--- src/rtl/mem_access_unit.sv ---
// Memory-access pipeline stage: decodes load/store width, steers byte lanes,
// extends load data and runs a valid/ack data-memory handshake that tolerates
// wait states and aborts on timeout.
module mem_access_unit #(
    parameter int unsigned XLEN    = 32,
    parameter int unsigned ADDR_W  = 32,
    parameter int unsigned TIMEOUT = 64
) (
    input  logic              clk,
    input  logic              rst_n,
    input  logic              req_valid,
    input  logic              mem_read,
    input  logic              mem_write,
    input  logic [2:0]        funct3,
    input  logic [ADDR_W-1:0] address,
    input  logic [XLEN-1:0]   data_write,
    output logic              req_ready,
    output logic              stall_o,
    output logic              load_valid_o,
    output logic [XLEN-1:0]   load_data_o,
    output logic              misalign_o,
    output logic              fault_o,
    output logic              data_ce_o,
    output logic              data_we_o,
    output logic [XLEN/8-1:0] data_be_o,
    output logic [ADDR_W-1:0] data_addr_o,
    output logic [XLEN-1:0]   data_o,
    input  logic [XLEN-1:0]   data_i,
    input  logic              data_ack_i
);

    localparam int unsigned NB    = XLEN / 8;
    localparam int unsigned OFF_W = $clog2(NB);
    localparam int unsigned CNT_W = $clog2(TIMEOUT + 1);

    typedef enum logic [0:0] {
        S_IDLE   = 1'b0,
        S_ACCESS = 1'b1
    } state_t;

    state_t             state_q, state_d;
    logic [CNT_W-1:0]   cnt_q, cnt_d;
    logic               ce_q, ce_d;
    logic               fault_q, fault_d;
    logic               misalign_q, misalign_d;
    logic               load_valid_q, load_valid_d;
    logic               we_q;
    logic [NB-1:0]      be_q;
    logic [ADDR_W-1:0]  addr_q;
    logic [XLEN-1:0]    wdata_q;
    logic [2:0]         funct3_q;
    logic [OFF_W-1:0]   off_q;
    logic [XLEN-1:0]    load_data_q;

    logic               is_op;
    logic               legal;
    logic               aligned;
    logic [OFF_W-1:0]   off;
    logic [NB-1:0]      be_c;
    logic [XLEN-1:0]    wdata_c;
    logic [XLEN-1:0]    lane;
    logic [XLEN-1:0]    load_fmt;
    logic               timeout_hit;
    logic               accept;
    logic               load_cap;

    assign is_op       = mem_read | mem_write;
    assign off         = address[OFF_W-1:0];
    assign timeout_hit = (cnt_q == CNT_W'(TIMEOUT - 1));

    // Request decode: legality (store wins over load), alignment, lanes
    always_comb begin
        legal   = 1'b0;
        aligned = 1'b1;
        be_c    = '0;
        wdata_c = '0;
        if (mem_write) begin
            case (funct3)
                3'b000, 3'b001, 3'b010: legal = 1'b1;
                3'b011:                 legal = (XLEN == 64);
                default:                legal = 1'b0;
            endcase
        end else begin
            case (funct3)
                3'b000, 3'b001, 3'b010, 3'b100, 3'b101: legal = 1'b1;
                3'b011, 3'b110:                         legal = (XLEN == 64);
                default:                                legal = 1'b0;
            endcase
        end
        case (funct3[1:0])
            2'b00: begin
                aligned = 1'b1;
                be_c    = NB'(1) << off;
                wdata_c = {NB{data_write[7:0]}};
            end
            2'b01: begin
                aligned = ~address[0];
                be_c    = NB'(3) << off;
                wdata_c = {(NB/2){data_write[15:0]}};
            end
            2'b10: begin
                aligned = (address[1:0] == 2'b00);
                be_c    = NB'(4'hF) << off;
                wdata_c = {(NB/4){data_write[31:0]}};
            end
            default: begin
                aligned = (address[2:0] == 3'b000);
                be_c    = {NB{1'b1}};
                wdata_c = data_write;
            end
        endcase
    end

    // Load formatting: pick the lane at the captured offset, then extend
    always_comb begin
        lane     = data_i >> {off_q, 3'b000};
        load_fmt = lane;
        case (funct3_q[1:0])
            2'b00: begin
                if (funct3_q[2]) load_fmt = XLEN'(lane[7:0]);
                else             load_fmt = XLEN'($signed(lane[7:0]));
            end
            2'b01: begin
                if (funct3_q[2]) load_fmt = XLEN'(lane[15:0]);
                else             load_fmt = XLEN'($signed(lane[15:0]));
            end
            2'b10: begin
                if (funct3_q[2]) load_fmt = XLEN'(lane[31:0]);
                else             load_fmt = XLEN'($signed(lane[31:0]));
            end
            default: load_fmt = lane;
        endcase
    end

    // FSM state register
    always_ff @(posedge clk or negedge rst_n) begin
        if (!rst_n) state_q <= S_IDLE;
        else        state_q <= state_d;
    end

    // FSM next-state logic
    always_comb begin
        state_d = state_q;
        case (state_q)
            S_IDLE:   if (req_valid && is_op && legal && aligned) state_d = S_ACCESS;
            S_ACCESS: if (data_ack_i || timeout_hit)              state_d = S_IDLE;
            default:  state_d = S_IDLE;
        endcase
    end

    // FSM output logic: next values of the registered strobes and counter
    always_comb begin
        accept       = 1'b0;
        load_cap     = 1'b0;
        ce_d         = 1'b0;
        fault_d      = 1'b0;
        misalign_d   = 1'b0;
        load_valid_d = 1'b0;
        cnt_d        = cnt_q;
        case (state_q)
            S_IDLE: begin
                if (req_valid && is_op) begin
                    if (!legal) begin
                        fault_d = 1'b1;
                    end else if (!aligned) begin
                        misalign_d = 1'b1;
                    end else begin
                        accept = 1'b1;
                        ce_d   = 1'b1;
                        cnt_d  = '0;
                    end
                end
            end
            S_ACCESS: begin
                if (data_ack_i) begin
                    load_valid_d = ~we_q;
                    load_cap     = ~we_q;
                end else if (timeout_hit) begin
                    fault_d = 1'b1;
                end else begin
                    ce_d  = 1'b1;
                    cnt_d = cnt_q + CNT_W'(1);
                end
            end
            default: ;
        endcase
    end

    // Registered bus outputs, strobes, captured request and load result
    always_ff @(posedge clk or negedge rst_n) begin
        if (!rst_n) begin
            cnt_q        <= '0;
            ce_q         <= 1'b0;
            fault_q      <= 1'b0;
            misalign_q   <= 1'b0;
            load_valid_q <= 1'b0;
            we_q         <= 1'b0;
            be_q         <= '0;
            addr_q       <= '0;
            wdata_q      <= '0;
            funct3_q     <= '0;
            off_q        <= '0;
            load_data_q  <= '0;
        end else begin
            cnt_q        <= cnt_d;
            ce_q         <= ce_d;
            fault_q      <= fault_d;
            misalign_q   <= misalign_d;
            load_valid_q <= load_valid_d;
            if (accept) begin
                we_q     <= mem_write;
                be_q     <= be_c;
                addr_q   <= {address[ADDR_W-1:OFF_W], OFF_W'(0)};
                wdata_q  <= wdata_c;
                funct3_q <= funct3;
                off_q    <= off;
            end
            if (load_cap) load_data_q <= load_fmt;
        end
    end

    assign req_ready    = (state_q == S_IDLE);
    assign stall_o      = ((state_q == S_IDLE) && req_valid && is_op && legal && aligned) ||
                          ((state_q == S_ACCESS) && !data_ack_i);
    assign data_ce_o    = ce_q;
    assign data_we_o    = we_q;
    assign data_be_o    = be_q;
    assign data_addr_o  = addr_q;
    assign data_o       = wdata_q;
    assign load_valid_o = load_valid_q;
    assign load_data_o  = load_data_q;
    assign misalign_o   = misalign_q;
    assign fault_o      = fault_q;

endmodule

--- config.mk ---
export PLATFORM = ihp-sg13g2
export DESIGN_NAME = mem_access_unit
export DESIGN_NICKNAME = d
export VERILOG_FILES = /design/src/rtl/mem_access_unit.sv
export SDC_FILE = /design/constraint.sdc
export NUM_CORES = 1
export LEC_CHECK = 0
export BUFFER_PORTS_ARGS = -buffer_cell sg13g2_buf_2
export CAP_MARGIN = 15
export CORE_ASPECT_RATIO = 1.5
export CORE_UTILIZATION = 35
export CTS_BUF_LIST = sg13g2_buf_8
export CTS_CLUSTER_DIAMETER = 120
export CTS_CLUSTER_SIZE = 8
export DETAILED_ROUTE_END_ITERATION = 7
export PLACE_DENSITY = 0.68
export SETUP_SLACK_MARGIN = 0.4
export SYNTH_ARGS = -nofsm -noshare
export SYNTH_HDL_FRONTEND = slang
export SYNTH_SLANG_ARGS = --single-unit
--- constraint.sdc ---
create_clock -name clk -period 1.07 [get_ports clk]
set_input_delay 0.0535 -clock clk [delete_from_list [all_inputs] [get_ports clk]]
set_output_delay 0.0535 -clock clk [all_outputs]
set_load 0.005 [all_outputs]
# Word level (Yosys, flattened, before mapping)
# Cells that the tools add are included.
# word_totals
regBits	116
output_inout_bits	107
word_cells	90
# op_classes
add_sub_neg	1
eq_ne	13
shifts	4
mux	36
bitwise_logic	4
n_reduce_logical	19
# op_table
cell	n
$pmux W32 S2	2
$mux W32	2
$mux W7	5
$shr A32 B5 Y32	1
$mux W1	21
$pmux W7 S2	1
$pmux W4 S3	1
$logic_and A1 B1 Y1	8
$add A7 B1 Y7 const B	1
$eq A7 B6 Y1 const B	1
$eq A3 B3 Y1 const B	2
$logic_not A2 Y1	3
$logic_not A3 Y1	2
$ne A2 B1 Y1 const B	3
$pmux W1 S2	3
$reduce_and A5 Y1	1
$reduce_or A5 Y1	1
$eq A2 B1 Y1 const B	2
$ne A2 B2 Y1 const B	2
$shl A1 B2 Y4 const A	1
$shl A2 B2 Y4 const A	1
$shl A4 B2 Y4 const A	1
$eq A3 B1 Y1 const B	1
$eq A3 B2 Y1 const B	1
other kinds (7)	10

# Longest topological paths before layout
# Gate-level depths: netlist of the first run.
# depth
ltp_word	8
mapped_depth	7

# Worst setup path after synthesis of the first run
# Ideal clock, no wire load.
# synth_path
kind	flip-flop to flip-flop
from	reg, netlist name data_ce_o
to	reg funct3_q[1]
setup_ps	122
arrival_ps	897
required_time_ps	948
slack_ps	50
path_stages_with_launch	8
path_buffers	3
period_less_slack_ps	1020
cell_sequence	dfrbpq_1 -> buf_4 -> nor2b_1 -> o21ai_1 -> nor3_2 -> buf_8 -> buf_16 -> mux2_1
# synth_lines
item	line	rtl
end signal: assignment	215	funct3_q <= funct3;
end: declaration	51	logic [2:0] funct3_q;

==> impl_metrics.py, run 1 <==
metrics = {
    "sta": {
        "max_slew.worst_pin.slew_ns": 0.2415,
        "hold_violations": 0,
        "slew_headroom_pct": 90.37,
        "rsz0062_at_grt": "yes",
        "fmax_mhz": 881.4,
        "holdWs_ns": 0.03886,
        "finalClockSkew_ns": 0.005003,
        "final.setup.worst_slack_ns": -0.06454,
        "setup-violations-final": 54,
        "min_period_over_period_pct": 106.0,
        "drv_fanout": 1,
        "finalMaxSlewViolations": 0,
        "period_minus_slack_ns": 1.135,
    },
    "synthesis": {
        "synth_common_cells": "dfrbpq_1, mux2_1, a21oi_1",
        "synth_comb_area_leader": "multiplexers",
        "netlist.area_leader.share_pct": 54.33,
        "yosysWarnings": 1,
        "netlist_instances": 491,
        "synth-simple-area-share_pct": 7.051,
        "synth_top_flop_cell": "dfrbpq_1",
        "syn_area_sq_um": 10370,
        "yosysTopAreaCell": "dfrbpq_1",
        "synth_xor_area_share_pct": 0,
        "yosys_register_bits": 115,
        "seq_area_frac_synth_pct": 54.33,
        "synth.mux.area_fraction_pct": 20.12,
        "syn_avg_cell_area_sq_um": 21.12,
        "synth.distinct_cells": 31,
        "synthTopCellsByArea": "dfrbpq_1, mux2_1, a22oi_1",
        "synth_compound_area_share_pct": 9.926,
    },
    "routing": {
        "wirelength_mm": 28.64,
        "firstDrtPassIters": 4,
        "first_iter_violations": 268,
        "num_vias": 5305,
        "via_per_inst": 5.620,
        "ant_nets": 0,
        "routedWlPerCell_um": 30.34,
        "drc": 0,
    },
    "run": {
        "max_cap_violations": 0,
    },
    "critical_path": {
        "cp_max_fo": 8,
        "max_stage_delay_ns": 0.18,
        "critPathLaunchType": "flop",
        "crit_required_ns": 1.24,
        "worstPathArrival_ns": 1.31,
        "crit_chain": "nor2b_1, o21ai_1, nor3_2, buf_2, buf_16, buf_2, buf_8, mux2_1",
        "crit_buf_inv": 4,
        "crit_family": "buffers and inverters",
        "startpoint": "data_ce_o",
        "cpMostUsedCell": "buf_2",
        "crit_type": "reg -> reg",
        "rr_startpoint": "data_ce_o",
        "end_kind": "flop",
        "crit_slowest_cell": "dfrbpq_2",
    },
    "cells_and_area": {
        "multi_input_comb_area_sq_um": 3945,
        "nets": 1037,
        "fillers": 1494,
        "regArea_sq_um": 5724,
        "fin_cells": 944,
        "final_util_pct": 56.10,
        "antennaDiodeCount": 0,
        "final_area_sq_um": 16350,
        "syn_to_final_growth_pct": 57.61,
        "layout-drive-gt1-share_pct": 42.58,
    },
    "clocking": {
        "cts_buffers": 49,
        "clkSinkCount": 115,
        "clockRootBuffer": "buf_8",
        "cts_buffer_depth": 3,
        "clk_latency_ns": 0.30,
        "clk_pin_slew_ns": 0.03,
        "cts_tree": "built",
        "htreeDepth": 5,
    },
    "min_path": {
        "hp-start": "address[0]",
        "hp-class": "in -> reg",
    },
    "power_and_ir_drop": {
        "power.leakage_nw": 972.5,
        "power_density_nw_per_um2": 1103,
        "peakVddDrop_v": 0.01289,
    },
    "global_routing": {
        "grt.overflow.total": 0,
        "grt_pass1_vias": 5285,
        "grt_pass1_wl_mm": 39.78,
        "grt_max_degree": 17,
        "antenna_found_initial": 0,
        "grt_util_all_layers_pct": 8.297,
    },
    "die": {
        "std_cell_rows": 55,
        "tap_cells": 0,
        "die_y_um": 245.8,
        "dieArea_sq_um": 43150,
        "core_area_sq_um": 29140,
        "io_pins": 212,
        "die_w_um": 175.6,
        "start_util_pct": 35.59,
    },
    "placement": {
        "hpwl_mm": 19.97,
        "dpl_cell_area_sq_um": 12540,
        "dp.cells": 757,
        "port_buffers": 209,
        "gp_congestion": 0.5682,
    },
    "run_status": {
        "status": "finished with violations",
        "violations": "fanout limit, setup timing",
    },
}
-- state kept, by name (all words and copies together), names as in the netlist, 2 cells and up --
register,flops
data_o,32
load_data_o,32
data_addr_o,30
cnt_q,7
data_be_o,4
funct3_q,3
off_q,2
-- final timing paths --
path	end	depth (start not counted)	slack, ns
max	data_o[16]	8	-0.06
min	off_q[0]	3	0.04
max reg2reg	data_o[16]	8	-0.06
min reg2reg	cnt_q[6]	2	0.27
max in group asynchronous	data_o[7]	2	0.59
min in group asynchronous	data_be_o[3]	2	0.16
-- power by group --
group / internal (mW) / total, mW / switching (mW)
Combinational: 2.74 / 4.46 / 1.72
Sequential: 7.95 / 8.56 / 0.611
Clock: 3.38 / 5.01 / 1.63
-- layout by cell type, fill, tap and decap left out, types with 5 or more instances in the layout --
cell type	count
buf_2	219
mux2_1	114
buf_1	87
buf_8	85
dfrbpq_1	65
dlygate4sd3_1	64
dfrbpq_2	50
inv_1	45
a22oi_1	33
a21oi_1	28
o21ai_1	27
and2_1	18
nand2_1	17
a21oi_2	13
buf_16	13
nor2_1	11
buf_4	9
or2_1	8
nor3_1	5
-- layout make-up --
| class | instances | area share [%] |
|---|---|---|
| inverter | 34 | 1.210 |
| tie | 2 | 0.08880 |
| clock inverter | 14 | 0.4662 |
| multi-input combinational | 302 | 24.13 |
| sequential | 115 | 35.02 |
| timing repair buffer | 428 | 32.01 |
| clock buffer | 49 | 7.071 |
-- worst reg2reg max path, stage delays in order, from the launching register on --
cell,delay [ns]
dfrbpq_2,0.18
nor2b_1,0.06
o21ai_1,0.11
nor3_2,0.11
buf_2,0.13
buf_16,0.10
buf_2,0.08
buf_8,0.08
mux2_1,0.16
-- stage by stage --
stage | worst slack (ns) | TNS, ns | total power [mW]
floorplan | 0.05105 | 0 | 10.08
global placement | -0.05119 | -0.8360 | 11.77
detailed placement | -0.05930 | -1.389 | 11.82
CTS | -0.03134 | -0.9192 | 17.14
global route | -0.1620 | -7.699 | 18.80
finish | -0.06454 | -1.158 | 18.03
-- metal layers --
metal | wire length [um] | vias to the layer above | share of wire, % | track usage [%]
Metal3 | 11460 | 137 | 40 | 11.94
Metal5 | 0 | - | 0 | 0
Metal1 | - | 2708 | - | -
Metal2 | 16230 | 2460 | 57 | 21.99
Metal4 | 950 | 0 | 3.3 | 0.3605
-- logic make-up (layout without fill, tap and decap cells) --
kind of cell | Yosys count | count (layout)
mux | 115 | 115
flops | 115 | 115
compound gates | 104 | 104
simple gates | 83 | 83
buf+inv | 73 | 525
other cells | 1 | 2
-- timing repair --
action	CTS	global route
setup endpoints to repair	120	188
hold buffers	47	17
setup buffers	16	44
resized for setup	52	101
pin swaps	10	15
hold endpoints to repair	47	17
Note: power is estimated with default switching activity, not from simulation.
==> run 2: changes to the inputs <==
--- a/config.mk
+++ b/config.mk
@@ -8,12 +8,13 @@
 export BUFFER_PORTS_ARGS = -buffer_cell sg13g2_buf_2
 export CAP_MARGIN = 15
 export CORE_ASPECT_RATIO = 1.5
+export CORE_MARGIN = 20
 export CORE_UTILIZATION = 35
 export CTS_BUF_LIST = sg13g2_buf_8
 export CTS_CLUSTER_DIAMETER = 120
 export CTS_CLUSTER_SIZE = 8
 export DETAILED_ROUTE_END_ITERATION = 7
-export PLACE_DENSITY = 0.68
+export PLACE_DENSITY = 0.66
 export SETUP_SLACK_MARGIN = 0.4
 export SYNTH_ARGS = -nofsm -noshare
 export SYNTH_HDL_FRONTEND = slang
==> constraint.sdc (replaced) <==
create_clock -name clk -period 1.4 [get_ports clk]
set_input_delay 0.07 -clock clk [delete_from_list [all_inputs] [get_ports clk]]
set_output_delay 0.07 -clock clk [all_outputs]
set_load 0.005 [all_outputs]
==> run 2 against run 1 <==
  * The run ends with fanout limit unresolved
  * Clock skew grew 0.0038 ns
  * Cell count shrank 7.3%
  * First-iteration DRC count decreased by 13%
  * Utilization decreased by 2.0 points
  * Critical path depth decreased by 2
  * Global-route usage down 0.33 points
  * Non-clock buffer count shrank 69
  * Sequential share of layout area rose by 0.75 points
  * Worst setup slack better by 0.33 ns
  * Largest cell class unchanged
  * Largest power group unchanged
==> impl_metrics.py, run 2 (synthesized netlist as in run 1, its figures left out) <==
metrics = {
    "critical_path": {
        "max_stage_delay_ns": 0.18,
        "crit_chain": "nor2b_2, o21ai_1, nor3_2, buf_8, nand2b_1, buf_2",
        "end_kind": "output port",
        "cp_max_fo": 3,
        "crit_slowest_cell": "dfrbpq_2",
        "critPathLaunchType": "flop",
        "crit_required_ns": 1.33,
        "crit_type": "reg -> out",
        "worstPathArrival_ns": 1.06,
    },
    "sta": {
        "drv_fanout": 1,
        "slew_headroom_pct": 87.58,
        "finalMaxSlewViolations": 0,
        "hold_violations": 0,
        "fmax_mhz": 885.3,
        "period_minus_slack_ns": 1.130,
        "rsz0062_at_grt": "yes",
        "final.setup.worst_slack_ns": 0.2704,
        "min_period_over_period_pct": 80.68,
        "max_slew.worst_pin.slew_ns": 0.3113,
        "finalClockSkew_ns": 0.008769,
        "setup-violations-final": 0,
        "setup_tns_ns": 0,
    },
    "die": {
        "start_util_pct": 35.59,
        "tap_cells": 0,
        "die_w_um": 180.6,
        "die_y_um": 250.8,
        "std_cell_rows": 55,
        "core_area_sq_um": 29140,
        "io_pins": 212,
        "dieArea_sq_um": 45290,
    },
    "cells_and_area": {
        "final_common_cell": "buf_2",
        "nets": 968,
        "antennaDiodeCount": 0,
        "layout-drive-gt1-share_pct": 40.57,
        "final_cell_mix": "buf_2, mux2_1, dfrbpq_1",
        "syn_to_final_growth_pct": 51.99,
        "final_area_sq_um": 15760,
    },
    "routing": {
        "wirelength_mm": 27.78,
        "num_vias": 4971,
        "wl_metal3_mm": 11.73,
        "firstDrtPassIters": 4,
        "drc": 0,
        "ant_nets": 0,
        "metal4_length_mm": 1.241,
        "routedLengthmetal2_mm": 14.81,
        "highest_layer": "Metal5",
        "first_iter_violations": 232,
        "via_per_inst": 5.681,
        "routedWlPerCell_um": 31.75,
    },
    "global_routing": {
        "grt_util_all_layers_pct": 7.964,
        "grt_pass1_wl_mm": 39.53,
        "grt.overflow.total": 0,
        "grt_max_degree": 17,
        "grt_pass1_vias": 5212,
        "antenna_found_initial": 0,
    },
    "clocking": {
        "clockRootBuffer": "buf_8",
        "htreeDepth": 5,
        "clk_pin_slew_ns": 0.02,
        "cts_tree": "built",
        "clk_latency_ns": 0.30,
        "cts_buffer_depth": 3,
        "cts_buffers": 49,
        "clkSinkCount": 115,
    },
    "power_and_ir_drop": {
        "peakVddDrop_v": 0.01223,
        "fin_total_pwr_mw": 13.23,
        "power_density_nw_per_um2": 839.2,
        "power.leakage_nw": 1007,
    },
    "placement": {
        "gp_congestion": 0.5944,
        "dpl_cell_area_sq_um": 12160,
        "dp_slack_ns": 0.1572,
        "port_buffers": 209,
        "hpwl_mm": 20.34,
    },
    "run_status": {
        "status": "finished with violations",
        "violations": "fanout limit",
    },
    "min_path": {
        "hp-class": "in -> reg",
    },
    "run": {
        "max_cap_violations": 0,
    },
}
==> run 2: cell types whose count changed in the layout (fill, tap and decap cells not counted), sizes merged <==
cell / delta
buf: -50
dlygate4sd3: -19
==> run 2: layout make-up <==
| class | instances | area, sq um |
|---|---|---|
| clock buffer | 49 | 1156 |
| multi-input combinational | 302 | 3955 |
| inverter | 34 | 215.9 |
| timing repair buffer | 359 | 4707 |
| tie | 2 | 14.52 |
| sequential | 115 | 5639 |
| fill | 1512 | 13380 |
| clock inverter | 14 | 76.20 |
==> run 2: worst max-delay path, delay by kind of cell (launching register included) <==
kind | cells | cell delay, ns
AND/OR/NAND/NOR | 3 | 0.28
AO/OA/AOI/OAI | 1 | 0.11
flip-flops | 1 | 0.18
buffers and inverters | 2 | 0.21
==> run 2: final timing paths <==
| path | from | endpoint | slack (ns) | depth (start not counted) |
|---|---|---|---|---|
| max | data_ce_o | stall_o | 0.27 | 6 |
| min | data_i[30] | load_data_o[30] | 0.01 | 3 |
| min in group asynchronous | rst_n | data_addr_o[14] | 0.15 | 2 |
| max in group asynchronous | rst_n | data_addr_o[12] | 0.87 | 3 |
| max reg2reg | data_ce_o | data_o[29] | 0.27 | 8 |
| min reg2reg | cnt_q[6] | cnt_q[6] | 0.26 | 2 |
==> run 2: repair_timing <==
item	in CTS	in global routing
setup buffers	27	12
endpoints found under the hold margin	41	4
resized for setup	83	71
setup endpoints to repair	109	115
hold buffers	41	4
pin swaps	16	24
==> run 2: per-layer routing <==
layer / vias to the layer above / track usage, %
Metal1: 2582 / -
Metal2: 2267 / 20.64
Metal3: 120 / 11.94
Metal4: 2 / 0.4458
Metal5: - / 0
==> run 2: metrics by stage <==
| stage | utilization, % | hold slack [ns] | cells |
|---|---|---|---|
| floorplan | - | 0.1670 | 492 |
| global route | 54.10 | 0.006843 | 875 |
| CTS | 51.30 | 0.001457 | 859 |
| global placement | 41.72 | 0.2551 | 728 |
| finish | 54.10 | 0.01397 | 875 |
| detailed placement | 41.72 | 0.2546 | 728 |
==> run 2: report_power, final <==
group	internal, mW	switching, mW
Sequential	5.97	0.437
Clock	2.58	1.18
Combinational	1.79	1.25
==> run 3: changes to the inputs <==
--- a/config.mk
+++ b/config.mk
@@ -14,7 +14,7 @@
 export CTS_CLUSTER_DIAMETER = 120
 export CTS_CLUSTER_SIZE = 8
 export DETAILED_ROUTE_END_ITERATION = 7
-export PLACE_DENSITY = 0.66
+export PLACE_DENSITY = 0.68
 export SETUP_SLACK_MARGIN = 0.4
 export SYNTH_ARGS = -nofsm -noshare
 export SYNTH_HDL_FRONTEND = slang
==> constraint.sdc (replaced) <==
create_clock -name clk -period 1 [get_ports clk]
set_input_delay 0.05 -clock clk [delete_from_list [all_inputs] [get_ports clk]]
set_output_delay 0.05 -clock clk [all_outputs]
set_load 0.005 [all_outputs]
==> run 3 against run 2 <==
  * Clock power increased by 40%
  * Sequential share of layout area down 0.64 points
  * Design area rose by 3.0%
  * Critical endpoint unchanged
  * Sequential cell count unchanged
  * Global-route usage increased by 0.43 points
  * The run ends with fanout limit, setup timing unresolved
  * Cell count is 13% higher
  * Routed wire length rose by 4.1%
  * Hold slack improved by 0.0061 ns
  * Via count rose by 7.8%
  * Die area did not move
  * Clock skew decreased by 0.0022 ns
  * Utilization grew 1.6 points
==> impl_metrics.py, run 3 (synthesized netlist as in run 1, its figures left out) <==
metrics = {
    "sta": {
        "holdWs_ns": 0.02010,
        "finalClockSkew_ns": 0.006523,
        "fmax_mhz": 896.8,
        "setup-violations-final": 92,
        "slew_headroom_pct": 90.29,
        "max_slew.worst_pin.slew_ns": 0.2435,
        "finalMaxSlewViolations": 0,
        "rsz0062_at_grt": "yes",
        "min_period_over_period_pct": 111.5,
        "hold_violations": 0,
        "final.setup.worst_slack_ns": -0.1151,
        "drv_fanout": 1,
        "period_minus_slack_ns": 1.115,
    },
    "cells_and_area": {
        "antennaDiodeCount": 0,
        "layout-drive-gt1-share_pct": 38.75,
        "syn_to_final_growth_pct": 56.61,
        "final_cell_mix": "buf_2, buf_1, mux2_1",
        "final_common_cell": "buf_2",
        "fin_cells": 991,
        "nets": 1085,
    },
    "routing": {
        "via_per_inst": 5.409,
        "firstDrtPassIters": 4,
        "routedWlPerCell_um": 29.18,
        "ant_nets": 0,
        "num_vias": 5360,
        "first_iter_violations": 250,
        "drc": 0,
        "wirelength_mm": 28.91,
    },
    "critical_path": {
        "crit_buf_inv": 3,
        "crit_family": "buffers and inverters",
        "crit_slowest_cell": "dfrbpq_2",
        "max_stage_delay_ns": 0.18,
        "crit_chain": "nor2b_1, o21ai_1, nor3_2, buf_8, buf_8, nand2b_1, buf_2",
        "crit_required_ns": 0.95,
        "worstPathArrival_ns": 1.07,
        "critPathLaunchType": "flop",
        "cpMostUsedCell": "buf_8",
        "crit_type": "reg -> out",
        "end_kind": "output port",
        "cp_max_fo": 2,
    },
    "placement": {
        "dp.cells": 770,
        "dp_slack_ns": -0.08462,
        "gp_congestion": 0.5873,
        "hpwl_mm": 21.44,
        "port_buffers": 209,
    },
    "global_routing": {
        "antenna_found_initial": 0,
        "grt_pass1_vias": 5749,
        "grt_util_all_layers_pct": 8.390,
        "grt.overflow.total": 0,
        "grt_pass1_wl_mm": 42.10,
        "grt_max_degree": 17,
    },
    "die": {
        "start_util_pct": 35.59,
        "io_pins": 212,
        "std_cell_rows": 55,
        "tap_cells": 0,
        "dieArea_sq_um": 45290,
        "core_area_sq_um": 29140,
        "die_w_um": 180.6,
        "die_y_um": 250.8,
    },
    "clocking": {
        "cts_buffers": 49,
        "htreeDepth": 5,
        "clkSinkCount": 115,
        "clk_pin_slew_ns": 0.02,
        "clk_latency_ns": 0.30,
        "cts_buffer_depth": 3,
        "clockRootBuffer": "buf_8",
        "cts_tree": "built",
    },
    "power_and_ir_drop": {
        "power_density_nw_per_um2": 1198,
        "power.leakage_nw": 965.7,
        "fin_total_pwr_mw": 19.46,
        "peakVddDrop_v": 0.02213,
    },
    "run_status": {
        "violations": "fanout limit, setup timing",
        "status": "finished with violations",
    },
    "min_path": {
        "hp-class": "in -> reg",
    },
    "run": {
        "max_cap_violations": 0,
    },
}
run 3: layer usage:
layer   wire (um)  share of wire, %  up-vias  GRT usage, %
Metal1          -                 -     2796             -
Metal2      15960                55     2450         22.17
Metal3      12040                42      114         12.56
Metal4        907               3.1        0       0.07092
Metal5          0                 0        -             0
run 3: area by class of cell:
cell class	count	area, sq um
Timing Repair Buffer	476	5193
Clock inverter	13	70.76
Inverter	34	199.6
Tie cell	2	14.52
Fill cell	1531	12900
Clock buffer	49	1156
Multi-Input combinational cell	302	3903
Sequential cell	115	5706
run 3: tightest hold or removal path: cells and delay by family:
family	cells	cell delay (ns)
AOI/OAI and AO/OA	2	0.14
buffers and inverters	1	0.08
run 3: final timing paths:
path | cells after the start | start | slack [ns] | to
max | 7 | data_ce_o | -0.12 | stall_o
min | 3 | data_i[29] | 0.02 | load_data_o[29]
max reg2reg | 7 | data_ce_o | -0.09 | data_addr_o[26]
min reg2reg | 2 | cnt_q[6] | 0.26 | cnt_q[6]
max in group asynchronous | 4 | rst_n | 0.46 | data_addr_o[19]
min in group asynchronous | 1 | rst_n | 0.06 | data_o[10]
run 3: per-stage QoR:
stage          util [%]  setup TNS, ns  area, sq um
2_1_floorplan         -         -1.298        10470
6_report          55.74         -5.314        16240
5_1_grt           55.74         -11.06        16240
3_3_place_gp      43.99         -4.013        12820
4_1_cts           53.99         -5.831        15730
3_5_place_dp      44.02         -5.320        12830
run 3: report_power, final:
part | total [mW] | switching [mW] | internal (mW)
Combinational | 5.12 | 2.00 | 3.12
Clock | 5.29 | 1.68 | 3.61
Sequential | 9.05 | 0.578 | 8.47
run 3: timing repair:
action                     4_1_cts  5_1_grt
pin swaps                       23        6
hold buffers                    43        0
setup endpoints to repair      219      220
setup buffers                   93       23
hold endpoints to repair        43        0
gates resized for setup         55       54
